===== src/rtl/matmul_pkg.sv =====
// rtl/matmul_pkg.sv - shared state encoding and width helpers for the lane matmul engine
package matmul_pkg;

  typedef enum logic [1:0] {
    ST_IDLE,
    ST_RUN,
    ST_FLUSH,
    ST_DONE
  } state_t;

  function automatic int clog2i(input int v);
    int r;
    r = 0;
    while ((1 << r) < v) r = r + 1;
    return r;
  endfunction

  function automatic int calc_aw(input int n);
    return clog2i(n * n);
  endfunction

  // Wide enough that N full-scale products summed never overflow.
  function automatic int calc_accw(input int n, input int dw);
    return 2 * dw + clog2i(n);
  endfunction

endpackage


===== src/rtl/mac_lane.sv =====
// rtl/mac_lane.sv - one multiply-accumulate lane; load replaces the sum, en gates any update
module mac_lane #(
  parameter int DW     = 8,
  parameter int ACCW   = 19,
  parameter int SIGNED = 1
) (
  input  logic            clk,
  input  logic            load,
  input  logic            en,
  input  logic [DW-1:0]   a,
  input  logic [DW-1:0]   b,
  output logic [ACCW-1:0] acc
);

  logic signed [DW:0]     a_ext;
  logic signed [DW:0]     b_ext;
  logic signed [2*DW+1:0] prod;
  logic [ACCW-1:0]        prod_w;

  // One extra operand bit lets a single signed multiplier serve both modes.
  always_comb begin
    a_ext  = (SIGNED != 0) ? {a[DW-1], a} : {1'b0, a};
    b_ext  = (SIGNED != 0) ? {b[DW-1], b} : {1'b0, b};
    prod   = a_ext * b_ext;
    prod_w = ACCW'(prod);
  end

  always_ff @(posedge clk) begin
    if (en) begin
      acc <= load ? prod_w : acc + prod_w;
    end
  end

endmodule


===== src/rtl/matmul_lane_engine.sv =====
// rtl/matmul_lane_engine.sv - C = A x B over LANES MAC lanes with serial C drain
module matmul_lane_engine
  import matmul_pkg::*;
#(
  parameter int N      = 8,
  parameter int DW     = 8,
  parameter int LANES  = 2,
  parameter int SIGNED = 1,
  localparam int AW    = calc_aw(N),
  localparam int ACCW  = calc_accw(N, DW)
) (
  input  logic                clk,
  input  logic                reset,
  input  logic                start,
  output logic                busy,
  output logic                done,
  output logic [15:0]         cycle_count,
  output logic [LANES*AW-1:0] a_raddr,
  input  logic [LANES*DW-1:0] a_rdata,
  output logic [AW-1:0]       b_raddr,
  input  logic [DW-1:0]       b_rdata,
  output logic                c_we,
  output logic [AW-1:0]       c_waddr,
  output logic [ACCW-1:0]     c_wdata
);

  localparam int KW = clog2i(N);
  localparam int G  = N / LANES;
  localparam int GW = (G > 1) ? clog2i(G) : 1;
  localparam int LW = (LANES > 1) ? clog2i(LANES) : 1;

  state_t state, state_nx;

  logic [KW-1:0] k_q, j_q, k_nx, j_nx, iss_k, iss_j;
  logic [GW-1:0] g_q, g_nx, iss_g;
  logic          k_last, g_last, issue_last, advance;

  logic          s1_valid, s1_first, s1_last, s1_final;
  logic [GW-1:0] s1_g;
  logic [KW-1:0] s1_j;

  logic            drain_active, drain_final, drain_end;
  logic [LW-1:0]   drain_idx;
  logic [ACCW-1:0] drain_buf [LANES];
  logic [ACCW-1:0] acc [LANES];

  logic [15:0] run_cnt, cnt_inc;

  function automatic logic [AW-1:0] a_addr(input logic [GW-1:0] g, input int l,
                                           input logic [KW-1:0] k);
    int v;
    v = (int'(g) * LANES + l) * N + int'(k);
    return v[AW-1:0];
  endfunction

  function automatic logic [AW-1:0] b_addr(input logic [KW-1:0] k, input logic [KW-1:0] j);
    int v;
    v = int'(k) * N + int'(j);
    return v[AW-1:0];
  endfunction

  // Issue counter: column j outer, row group g middle, k inner.
  always_comb begin
    k_last     = (k_q == KW'(N - 1));
    g_last     = (g_q == GW'(G - 1));
    issue_last = k_last && g_last && (j_q == KW'(N - 1));
    k_nx       = k_q + 1'b1;
    g_nx       = g_q;
    j_nx       = j_q;
    if (k_last) begin
      g_nx = g_last ? '0 : g_q + 1'b1;
      if (g_last) j_nx = j_q + 1'b1;
    end
    advance = (state == ST_RUN) || ((state == ST_IDLE) && start);
    iss_k   = (state == ST_IDLE) ? '0 : k_nx;
    iss_g   = (state == ST_IDLE) ? '0 : g_nx;
    iss_j   = (state == ST_IDLE) ? '0 : j_nx;
  end

  always_ff @(posedge clk) begin
    if (reset) begin
      k_q     <= '0;
      g_q     <= '0;
      j_q     <= '0;
      a_raddr <= '0;
      b_raddr <= '0;
    end else if (advance) begin
      k_q     <= iss_k;
      g_q     <= iss_g;
      j_q     <= iss_j;
      for (int l = 0; l < LANES; l++) begin
        a_raddr[l*AW +: AW] <= a_addr(iss_g, l, iss_k);
      end
      b_raddr <= b_addr(iss_k, iss_j);
    end
  end

  // Issue tags travel one cycle to line up with the RAM read data.
  always_ff @(posedge clk) begin
    if (reset) begin
      s1_valid <= 1'b0;
      s1_first <= 1'b0;
      s1_last  <= 1'b0;
      s1_final <= 1'b0;
      s1_g     <= '0;
      s1_j     <= '0;
    end else begin
      s1_valid <= (state == ST_RUN);
      s1_first <= (k_q == '0);
      s1_last  <= k_last;
      s1_final <= issue_last;
      s1_g     <= g_q;
      s1_j     <= j_q;
    end
  end

  // Reset forces a zero-product load so the accumulators clear without a reset port.
  for (genvar l = 0; l < LANES; l++) begin : g_lane
    logic [DW-1:0] lane_a;
    assign lane_a = a_rdata[l*DW +: DW] & {DW{~reset}};
    mac_lane #(
      .DW    (DW),
      .ACCW  (ACCW),
      .SIGNED(SIGNED)
    ) u_mac (
      .clk (clk),
      .load(reset | s1_first),
      .en  (reset | s1_valid),
      .a   (lane_a),
      .b   (b_rdata),
      .acc (acc[l])
    );
  end

  // Lane 0 drains straight from its accumulator; the rest from the snapshot
  // taken while the finished sums are still held, before the next group's load lands.
  assign drain_end = drain_active && (drain_idx == LW'(LANES - 1));

  always_ff @(posedge clk) begin
    if (reset) begin
      drain_active <= 1'b0;
      drain_final  <= 1'b0;
      drain_idx    <= '0;
      c_waddr      <= '0;
      for (int l = 0; l < LANES; l++) drain_buf[l] <= '0;
    end else begin
      if (drain_active && (drain_idx == '0)) begin
        for (int l = 0; l < LANES; l++) drain_buf[l] <= acc[l];
      end
      if (s1_valid && s1_last) begin
        drain_active <= 1'b1;
        drain_final  <= s1_final;
        drain_idx    <= '0;
        c_waddr      <= a_addr(s1_g, 0, s1_j);
      end else if (drain_active) begin
        if (drain_end) begin
          drain_active <= 1'b0;
        end else begin
          drain_idx <= drain_idx + 1'b1;
          c_waddr   <= c_waddr + AW'(N);
        end
      end
    end
  end

  assign c_wdata = (drain_idx == '0) ? acc[0] : drain_buf[drain_idx];

  always_ff @(posedge clk) begin
    if (reset) state <= ST_IDLE;
    else       state <= state_nx;
  end

  always_comb begin
    state_nx = state;
    busy     = 1'b0;
    done     = 1'b0;
    c_we     = drain_active;
    case (state)
      ST_IDLE:  if (start) state_nx = ST_RUN;
      ST_RUN: begin
        busy = 1'b1;
        if (issue_last) state_nx = ST_FLUSH;
      end
      ST_FLUSH: begin
        busy = 1'b1;
        if (drain_end && drain_final) state_nx = ST_DONE;
      end
      ST_DONE: begin
        done     = 1'b1;
        state_nx = ST_IDLE;
      end
      default:  state_nx = ST_IDLE;
    endcase
  end

  assign cnt_inc = (run_cnt == 16'hFFFF) ? run_cnt : run_cnt + 16'd1;

  always_ff @(posedge clk) begin
    if (reset) begin
      run_cnt     <= '0;
      cycle_count <= '0;
    end else begin
      if ((state == ST_IDLE) && start) run_cnt <= '0;
      else if (busy)                   run_cnt <= cnt_inc;
      if ((state == ST_FLUSH) && (state_nx == ST_DONE)) cycle_count <= cnt_inc;
    end
  end

endmodule


===== config.mk =====
export PLATFORM = asap7
export DESIGN_NAME = matmul_lane_engine
export DESIGN_NICKNAME = d
export VERILOG_FILES = /design/src/rtl/matmul_pkg.sv /design/src/rtl/mac_lane.sv /design/src/rtl/matmul_lane_engine.sv
export SDC_FILE = /design/constraint.sdc
export NUM_CORES = 1
export LEC_CHECK = 0
export ABC_AREA = 1
export BUFFER_PORTS_ARGS = -buffer_cell BUFx2_ASAP7_75t_R
export CORE_MARGIN = 1.2
export CORE_UTILIZATION = 45
export CORNER = TC
export CTS_CLUSTER_DIAMETER = 10
export CTS_CLUSTER_SIZE = 8
export DETAILED_ROUTE_END_ITERATION = 8
export GPL_TIMING_DRIVEN = 0
export PLACE_DENSITY = 0.63
export SYNTH_ARGS = -nofsm -noshare
export SYNTH_HDL_FRONTEND = slang
export SYNTH_SLANG_ARGS = --single-unit

===== constraint.sdc =====
# times in ps, capacitances in fF
create_clock -name clk -period 1130 [get_ports clk]
set_input_delay 56.5 -clock clk [delete_from_list [all_inputs] [get_ports clk]]
set_output_delay 56.5 -clock clk [all_outputs]
set_load 1 [all_outputs]

[Word level (Yosys, flattened, before mapping)]
Memories as Yosys holds them, arrays and structs flattened. A register that Yosys moved wholly into a read port is not among the register bits.
Index checks and enable logic that the tools add are counted.
Storage, ports and cells
  register bits after elaboration: 116
  bits in writable memories: 38
  input bits: 27
  output and inout port bits: 62
  word-level logic and storage cells: 103
  memories kept: 1
Operators by class
  add/subtract/negate cells: 13
  multipliers: 2
  eq/ne operators: 9
  muxes and demuxes: 32
  bitwise operators: 9
  reductions and logical operators: 17
Memories
  drain_buf: words 2, width 19, rd ports 1, clocked after Yosys merged registers in 1, write ports 2, RTL line matmul_lane_engine.sv:44  | logic [ACCW-1:0] drain_buf [LANES];
Operators by type and width (number)
  19-bit 2-to-1 mux: 5
  19-bit adder: 2
  8-bit by 8-bit multiplier with 16-bit output: 2
  6-bit by 3-bit adder with 6-bit output: 4
  6-bit 2-to-1 mux: 3
  16-bit by 1-bit adder with 16-bit output (second input constant): 1
  8-bit bitwise AND: 2
  16-bit equality test (second input constant): 1
  16-bit 2-to-1 mux: 1
  1-bit 2-to-1 mux: 12
  2-bit 2-to-1 mux: 6
  3-bit 2-to-1 mux: 4
  3-bit by 1-bit adder with 3-bit output (second input constant): 3
  2-bit equality test (second input constant): 4
  1-bit logical AND: 8
  2-bit one-hot mux with 4 select lines: 1
  6-bit by 4-bit adder with 6-bit output (second input constant): 1
  3-bit equality test (second input constant): 2
  2-bit OR reduction: 3
  1-bit OR: 4
  2-bit AND reduction: 2
  3-bit logical NOT: 1
  1-bit inverter: 3
  2-bit by 1-bit adder with 2-bit output (second input constant): 1
  6 further kinds: 6

[Longest topological paths before layout]
Gate-level depths: netlist (run 1).
  depth in word-level cells: 7
  mapped depth: 37
  gate-level depth less buffers: 34

[Hierarchy]
From an unflattened synthesis (run 1), not the netlist that was laid out.
Unflattened totals
  cell total of the unflattened synthesis: 1683
  area total of the unflattened synthesis: 193.870 um2
Modules (own cells, without submodules)
  matmul_lane_engine: times used 1, cells an instance 566, area an instance 71.879 um2, sequential area each 29.160 um2
  mac_lane at g_lane[0].u_mac: times used 1, cells an instance 556, area an instance 61.061 um2, sequential area each 5.540 um2
  mac_lane at g_lane[1].u_mac: times used 1, cells an instance 561, area an instance 60.930 um2, sequential area each 5.540 um2

[Least setup slack after synthesis (run 1)]
OpenSTA, ideal clock, no wires.
  kind: input-to-reg
  start: input reset
  end: register g_lane[0].u_mac.acc[18]
  library setup time: 21.5 ps
  arrival time: 864.2 ps
  data required time: 1108.5 ps
  slack: 244.3 ps
  stages: 33
  buffers on the path: 4
  cells stage by stage: INVx3 -> BUFx3 -> BUFx2 -> BUFx2 -> BUFx2 -> AND3x1 -> FAx1 -> INVx1 -> FAx1 -> INVx1 -> XOR2x2 -> FAx1 -> INVx1 -> FAx1 -> INVx1 -> FAx1 -> AND2x2 -> NOR2x1 -> AND2x2 -> NOR2x1 -> AO21x1 -> OR3x1 -> AO21x1 -> OR3x1 -> NAND2x1 -> NAND2x1 -> AOI21x1 -> INVx1 -> NOR2x1 -> OAI21x1 -> NAND2x1 -> AOI21x1 -> OAI21x1
On the way
  longest elaborated chain between the ends: 5
  elaborated cells between the ends (all ways): 7
  classes of those cells: add/sub (1); mul (1); mux (1); bitwise (4)
Ends and longest elaborated chain
  from (decl): RTL line matmul_lane_engine.sv:13  | input logic reset,
  1-bit inverter: RTL line matmul_lane_engine.sv:120  | assign lane_a = a_rdata[l*DW +: DW] & {DW{~reset}};
  8-bit bitwise AND: RTL line matmul_lane_engine.sv:120
  8-bit by 8-bit multiplier with 16-bit output: RTL line mac_lane.sv:24  | prod = a_ext * b_ext;
  19-bit adder: RTL line mac_lane.sv:30  | acc <= load ? prod_w : acc + prod_w;
  19-bit 2-to-1 mux: RTL line mac_lane.sv:30
  to (signal assigned): RTL line mac_lane.sv:30
  to (decl): RTL line mac_lane.sv:12  | output logic [ACCW-1:0] acc
Parallel ways exist; a longest one is shown, timed or not.
A chain may end at the register's enable or synchronous reset.

[Final worst setup path (run 1)]
Ends and elaborated chain as after synthesis.

==> flow_results.org, run 1 <==
** Timing
- Worst clock skew :: 8.30 ps
- The routed design could run at a clock period as short as 955 ps.
- The final number of hold-violating endpoints came to 0.
- Adding up every negative setup slack in the final design gives 0 ps.
- Derived from the worst setup path, the maximum achievable clock frequency is 1.05 GHz.
- Setup violations remaining at the end of the flow were counted as 0.
- Setup repair after global routing left no endpoint under its margin.
- Count of pins over their slew limit :: 0
- After layout, the worst path uses 84.5% of the clock period.
- At the pin with the least slew margin, the transition time is 143 ps.
- Headroom to the max-slew limit :: 55.4%

** Place
- DP Cell Count :: 1917
- Buffers placed on the I/O ports in this run total 83.
- Summing all placed instances gives a cell area of 202 sq um.
- The wire-length estimate of the detail-placed layout is 3540 um.
- Weighted congestion reported at the end of routability-driven placement :: 0.580

** Die
- Number of ports placed on the die boundary :: 89
- Core footprint :: 417 sq um
- The floorplan step defined a die boundary enclosing roughly 530 sq um.
- Effective utilization at floorplan :: a little under half
- The initialized floorplan defines 75 standard-cell rows.
- Measured along the x axis, the die boundary spans 23.0 um.
- The die is about 23 um tall.

** Synth
- Post-synthesis async set-or-reset flop share :: 0%
- Number of warnings issued by yosys :: 1
- Counting every instance in the synthesized netlist gives 1684.
- Unique cell type count in the Yosys netlist :: 44
- Register area share after synthesis :: 21.0%
- Total standard cell area after synthesis :: about 190 sq um
- For this run, the leading register cell type out of synthesis is DFFHQNx1_ASAP7_75t_R.
- Post-synthesis sequential element count :: between 100 and 150
- After synthesis, the mean cell area works out to 0.114 sq um.
- Synthesis produced a netlist with a net count of 1811.

** Power and ir drop
- The clock network is responsible for between 10% and 20% of the overall power.
- Net switching component of the power :: 417 uW
- The analysis attributes to cell leakage a power of 0.170 uW.
- Dividing total power by cell area gives a power density of 4540 mW/mm^2.
- Peak supply drop :: 2.22 mV
- The internal power of the cells totals 529 uW.
- Combinational logic is responsible for 61.6% of the overall power.
- Of the total power, the share spent switching nets is 44.1%.
- Power share of the sequential group :: about a fifth

** Hold path
- Worst-case hold path end point :: state[0]
- The worst hold path begins at start.
- The tightest min-delay check is of the input port to flop type.
- Along the worst hold path, the cell count comes to 4.

** Clock network
- # clock sinks :: 138
- Number of buffers added by the clock tree synthesis step :: 17
- CTS placed an instance of BUFx4_ASAP7_75t_R at the clock tree root.
- The H-tree was split into 4 levels.
- CTS tree :: built
- Buffers inserted to repair hold after CTS numbered 0.
- After clock tree synthesis, the repair step resized 0 gates.
- After clock tree synthesis, the clock-pin slew on the worst setup and hold paths is 16 ps.
- The clock reaches the later pin of the worst-skew pair after 91 ps.
- Largest buffer count on any clock path :: 2
- In this run the post-CTS setup repair buffer count came out at 0.

** Critical path
- In this run the worst path has a maximum fanout of 10.
- The critical path is of the input port to flop type.
- The worst register-to-register path begins at g_lane[0].u_mac.acc[0].
- Data on the critical path is required at its endpoint by ~1200 ps.
- Endpoint type of the worst setup path :: flop
- Cell with the largest stage delay on the worst path :: FAx1_ASAP7_75t_R
- R2r setup slk :: 493 ps
- STA classifies the critical path startpoint as an input port.
- Length in cells of the worst reg-to-reg path :: 25
- At the worst endpoint, the arrival time is 1023 ps.
- In this design, the stage delay of the slowest critical-path cell is 96 ps.
- The endpoint identified for the worst register-to-register timing path is g_lane[0].u_mac.acc[18].

** Route
- Wire length on M2 :: 1800 um
- In the detailed route, the total length drawn on M4 is around 370 um.
- In the routed design, unresolved DRC markers number 0.
- Detailed-route vias per instance :: just over 7
- Total Wirelength :: 4250 um
- The pre-antenna-repair detailed-routing pass consisted of 4 iterations.
- Vias post-DR :: 13886
- Routed len/inst :: 2.18 um
- Summed over all nets, wire length on M3 after detailed routing comes to 2010 um.
- Iteration-0 DRC Markers :: 269
- Final antenna-violating net count :: 0

** Finish
- Layout fillers :: between 2000 and 2500
- Final cell count without fillers :: 1949
- Once layout is done, the placed cells without fillers occupy 208 sq um.
- Fraction of layout cells with a size suffix above 1 :: between 20 and 30%
- Relative to the synthesized area, the layout overhead comes to 8.57%.
- The repair_antennas step left the layout with diodes totalling 0.
- At the end of the flow, the number of nets in the layout was 1913.

** Global route
- The via count of the first global-routing pass was 12886.
- The first global-routing pass estimated 6700 um of wire.
- Summed over all layers, the global routing overflow is 0.
- Global routing used about 10% of the available tracks across all layers.
- Maximum number of pins on one net before global-route repair :: 17

** Job
- The tool flagged a number of max-cap violations equal to 0.

** Outcome
- The run finished with clean final reports.
[worst max-delay path by stage]
stage               startpoint                       to  slack (ps)
finish                   reset  g_lane[0].u_mac.acc[18]         175
global route             reset  g_lane[0].u_mac.acc[18]         137
global placement         reset  g_lane[0].u_mac.acc[18]          93
floorplan                reset  g_lane[0].u_mac.acc[18]         244
detailed placement       reset  g_lane[0].u_mac.acc[18]          90
CTS                      reset  g_lane[0].u_mac.acc[18]         180
[per-stage QoR]
stage	power (uW)	utilization, %	hold slack, ps	setup WS, ps
2_1_floorplan	720	-	51.0	244
3_3_place_gp	778	48.6	52.3	93.4
3_5_place_dp	785	48.6	53.2	90.0
4_1_cts	948	50.0	26.1	180
5_1_grt	983	50.0	24.3	137
6_report	946	50.0	29.4	175
[power by group through the flow]
stage               logic (uW)  clock network [uW]  registers [uW]
global route               613                 171             199
global placement           576                   0             202
detailed placement         582                   0             203
floorplan                  520                   0             200
finish                     583                 166             198
CTS                        583                 167             198
[state kept, by name, indices dropped and copies added (netlist names), 2 cells and up, named ones only]
signal / cells
run_cnt: 16
state: 2
g_lane.u_mac.acc: 38
s1_j: 3
s1_g: 2
c_waddr: 6
cycle_count: 16
a_raddr: 3
drain_buf: 38
b_raddr: 5
[synth_stat cells, types with 24 or more instances]
| master | count | share of area [%] |
|---|---|---|
| OA21x2_ASAP7_75t_R | 64 | 3.4 |
| AND2x2_ASAP7_75t_R | 56 | 2.6 |
| FAx1_ASAP7_75t_R | 100 | 11 |
| AND3x1_ASAP7_75t_R | 86 | 3.9 |
| AO22x1_ASAP7_75t_R | 38 | 2.6 |
| AOI21x1_ASAP7_75t_R | 85 | 5.2 |
| OAI21x1_ASAP7_75t_R | 56 | 3.4 |
| BUFx2_ASAP7_75t_R | 69 | 2.6 |
| INVx1_ASAP7_75t_R | 359 | 8.2 |
| AOI22x1_ASAP7_75t_R | 24 | 1.8 |
| NAND2x1_ASAP7_75t_R | 108 | 4.9 |
| NOR2x1_ASAP7_75t_R | 129 | 5.9 |
| DFFHQNx1_ASAP7_75t_R | 138 | 21 |
| AO21x1_ASAP7_75t_R | 103 | 4.7 |
| XOR2x2_ASAP7_75t_R | 86 | 7.2 |
| OR3x1_ASAP7_75t_R | 52 | 2.4 |
[layer usage]
layer | share of wire, % | track usage (%) | up-vias
M1 | - | - | 5344
M6 | 0 | 0 | 0
M4 | 8.8 | 2.42 | 69
M7 | 0 | 0 | -
M5 | 1.5 | 1.49 | 0
M3 | 47 | 18.8 | 701
M2 | 42 | 25.0 | 7772
[logic make-up (layout without fill, tap and decap cells)]
logic type,count (synthesis),in the layout,synth area share [%]
AND/OR/NAND/NOR,490,490,24.4
buffers and inverters,440,555,11.4
AO/OA/AOI/OAI,409,409,23.8
flip-flops,138,138,21.0
XOR/XNOR,97,97,8.12
adder cells (fa/ha/maj),109,109,11.3
other,1,1,0.0228
[area by class of cell]
class | instances | area (sq um) | area share (%)
repair buffers | 83 | 6.05 | 2.90
tie cells | 1 | 0.0437 | 0.0210
multi-input cells | 1105 | 130 | 62.3
inverters | 367 | 16.2 | 7.80
clock inverters | 9 | 0.816 | 0.392
flip-flops and latches | 138 | 40.2 | 19.3
clock buffers | 23 | 5.21 | 2.50
plain buffers | 73 | 5.61 | 2.69
well taps | 150 | 4.37 | 2.10
[worst max-delay path: cells and delay by family]
family	cells	cell delay, ps
AND/OR/NAND/NOR	11	263
buffers and inverters	8	248
adder cells (fa/ha/maj)	4	268
XOR/XNOR	1	48
AO/OA/AOI/OAI	6	123
[cells in the final DEF, fill, tap and decap left out, types with 5 or more instances in the layout]
cell type and instances:
AND2x2_ASAP7_75t_R 56, AND3x1_ASAP7_75t_R 86, AO21x1_ASAP7_75t_R 103, AO221x1_ASAP7_75t_R 15, AO22x1_ASAP7_75t_R 38, AO32x1_ASAP7_75t_R 12
AOI21x1_ASAP7_75t_R 85, AOI22x1_ASAP7_75t_R 24, BUFx10_ASAP7_75t_R 18, BUFx2_ASAP7_75t_R 152, DFFHQNx1_ASAP7_75t_R 138, FAx1_ASAP7_75t_R 100
INVx1_ASAP7_75t_R 359, INVx3_ASAP7_75t_R 7, MAJx2_ASAP7_75t_R 9, NAND2x1_ASAP7_75t_R 108, NAND2x2_ASAP7_75t_R 13, NAND3x1_ASAP7_75t_R 16
NOR2x1_ASAP7_75t_R 129, NOR2x2_ASAP7_75t_R 10, NOR3x1_ASAP7_75t_R 5, OA211x2_ASAP7_75t_R 7, OA21x2_ASAP7_75t_R 64, OAI21x1_ASAP7_75t_R 56
OR2x2_ASAP7_75t_R 5, OR3x1_ASAP7_75t_R 52, XNOR2x2_ASAP7_75t_R 10, XOR2x2_ASAP7_75t_R 86
(Power assumes the default switching activity.)
==> run 2, diff against run 1 <==
Clock period 1130 ps to 900 ps, I/O delays scaled along.
==> run 2 against run 1 <==
Compared with the run above: core utilization up 0.20 points; sequential share of layout area decreased by 0.078 points; total power is 26% higher; global-route usage hardly changed; first-iteration DRC count is 4.8% higher; sequential cell count is the same; critical endpoint unchanged; largest cell class unchanged.
==> flow_results.org, run 2 (synthesized netlist as in run 1, its figures left out) <==
** Outcome
- Status :: completed

** Critical path
- The largest single stage delay on the critical path is 64 ps.
- Start-to-end type of the worst setup path :: input port to flop
- The slowest stage of the critical path belongs to the cell FAx1_ASAP7_75t_R.
- Across all register-to-register paths, the minimum setup slack is 266 ps.
- Data required time of the worst path :: 967 ps
- Endpoint type of the worst setup path :: flop
- Arrival time worst endpoint :: 931 ps
- Maximum fanout encountered on the critical timing path :: 10
- Startpoint type of the worst setup path :: input port

** Route
- Final antenna-violating net count :: 0
- Summed over all layers, the routed wires come to approximately 4200 um.
- M3 Wirelength :: 2000 um
- Drt first pass iters :: 4
- Detailed-route vias per instance :: 7.11
- For this block, wires on M2 add up to 1810 um.
- Vias post-DR :: 13919
- Routed len/inst :: about 2.2 um
- M4 wirelength from detailed routing :: 364 um
- DRC violations left :: 0
- Iteration-0 DRC Markers :: 282

** Die
- The initial utilization of the core area, before any placement, comes to a little under half.
- Standard-cell row count :: 75
- The floorplan step defined a die boundary enclosing 531 sq um.
- Core footprint :: between 400 and 500 sq um
- The die is 23.0 um wide.
- Chip height :: 23.0 um
- Number of ports placed on the die boundary :: 89

** Power and ir drop
- The worst-case IR drop observed on VDD is 2.79 mV.
- Power spread over the standard cell area amounts to 5720 mW/mm^2.
- Leak :: between 0.15 and 0.2 uW

** Timing
- Hold Vio Cnt, Final :: 0
- Worst Max-Slew Pin Slew :: 128 ps
- The number of pins with negative max-slew slack in the final report came to 0.
- Setup repair after global routing missed its margin :: false
- Setup total negative slack on the finished layout was measured at 0 ps.
- Worst clock skew :: 6.76 ps
- Headroom to the max-slew limit came out at 60.1%.
- Count of endpoints failing setup in the final report :: 0
- The worst path uses 96.1% of the clock period.
- Setup slack closes at approximately 35 ps.
- Based on the critical path, the design can be clocked at up to 1.16 GHz.
- Post-route minimum period :: between 800 and 900 ps

** Place
- Port buffering added between 80 and 90 buffers.
- Routability-driven placement finished with a final weighted congestion of 0.580.
- Detailed placement finished with a half-perimeter wire length of approximately 3500 um.
- DP Cell Count :: 1917
- Pre-CTS setup slack :: -129 ps

** Global route
- For this run, the total global-route usage over all layers was measured as 9.80%.
- Maximum number of pins on one net before global-route repair :: 17
- The via count of the first global-routing pass is 12898.
- The first global-routing pass estimated approximately 6700 um of wire.
- Global-route congestion overflow total :: 0

** Clock network
- Clk slew on worst S/H paths :: roughly 16 ps
- Cell at the root of the clock tree :: BUFx4_ASAP7_75t_R
- The H-tree generated during clock tree synthesis spans 4 levels.
- TritonCTS built the clock tree.
- Number of buffers added by the clock tree synthesis step :: 17
- Hold repair after CTS inserted 0 buffers.
- At the later pin of the worst-skew pair, clock insertion delay measures 89 ps.
- # clock sinks :: 138
- The clock passes through at most 2 buffers.

** Finish
- Layout fillers :: 2277
- Number of nets in the layout :: 1921
- Leaving out fill and tap cells, the most frequent cells in the layout are INVx1_ASAP7_75t_R (359), BUFx2_ASAP7_75t_R (144), DFFHQNx1_ASAP7_75t_R (138).
- Compared with the post-synthesis result, the final layout area differs by 9.01%.
- Measured on the finished design, the core utilization comes to between 50% and 60%.
- Most common library cell in the layout ignoring fill and taps :: INVx1_ASAP7_75t_R
- Antenna Diode Count :: 0
- Regs by FF count :: drain_buf x38, g_lane.u_mac.acc x38
- Cells with a size suffix above 1 make up about a quarter of the layout.
- Final cell count without fillers :: 1957

** Job
- The tool flagged a number of max-cap violations equal to 0.

** Hold path
- Min-Delay Path Class :: input port to flop
-- run 2: area by class of cell --
class / count / area, sq um / share of cell area [%]
Clock inverter: 9 / 0.816 / 0.390
Clock buffer: 23 / 5.21 / 2.49
Sequential cell: 138 / 40.2 / 19.2
Inverter: 367 / 16.2 / 7.77
Buffer: 72 / 5.67 / 2.71
Tie cell: 1 / 0.0437 / 0.0209
Multi-Input combinational cell: 1105 / 130 / 62.0
Tap cell: 150 / 4.37 / 2.09
Timing Repair Buffer: 92 / 6.84 / 3.27
-- run 2: power breakdown --
group | internal, uW | leakage [uW] | switching [uW]
registers | 223 | 0.0307 | 25.3
logic | 321 | 0.131 | 419
clock network | 127 | 0.00890 | 80.1
-- run 2: worst paths after layout --
| kind | start | endpoint | cells past startpoint |
|---|---|---|---|
| setup reg to reg | g_lane[0].u_mac.acc[0] | g_lane[0].u_mac.acc[18] | 25 |
| hold / removal | start | state[0] | 4 |
| setup / recovery | reset | g_lane[0].u_mac.acc[18] | 32 |
| hold reg to reg | c_waddr[0] | c_waddr[0] | 1 |
-- run 2: per-stage QoR --
step           hold slack (ps)  cell area [sq um]  power, uW
3_3_place_gp              52.3                202        977
6_report                  18.6                209       1200
3_5_place_dp              53.2                202        985
4_1_cts                   14.6                209       1190
2_1_floorplan             51.0                192        904
5_1_grt                   12.8                209       1240
-- run 2: repair_timing --
| item | CTS | global route |
|---|---|---|
| setup buffers | 4 | 5 |
| gates resized for setup | 0 | 8 |
| setup endpoints to repair | 6 | 8 |
| pin swaps | 4 | 3 |
| endpoints found under the hold margin | 0 | 0 |
-- run 2: metal layers --
| layer | track usage [%] | part of all wire [%] |
|---|---|---|
| M2 | 25.1 | 43 |
| M6 | 0 | 0 |
| M5 | 1.46 | 1.3 |
| M7 | 0 | 0 |
| M3 | 18.8 | 47 |
| M4 | 2.33 | 8.6 |
-- run 2: worst max-delay path, delay by kind of cell --
family | cells | cell delay [ps]
XOR/XNOR | 1 | 48
adder cells (fa/ha/maj) | 4 | 205
AND/OR/NAND/NOR | 11 | 242
AO/OA/AOI/OAI | 6 | 122
buffers and inverters | 10 | 257
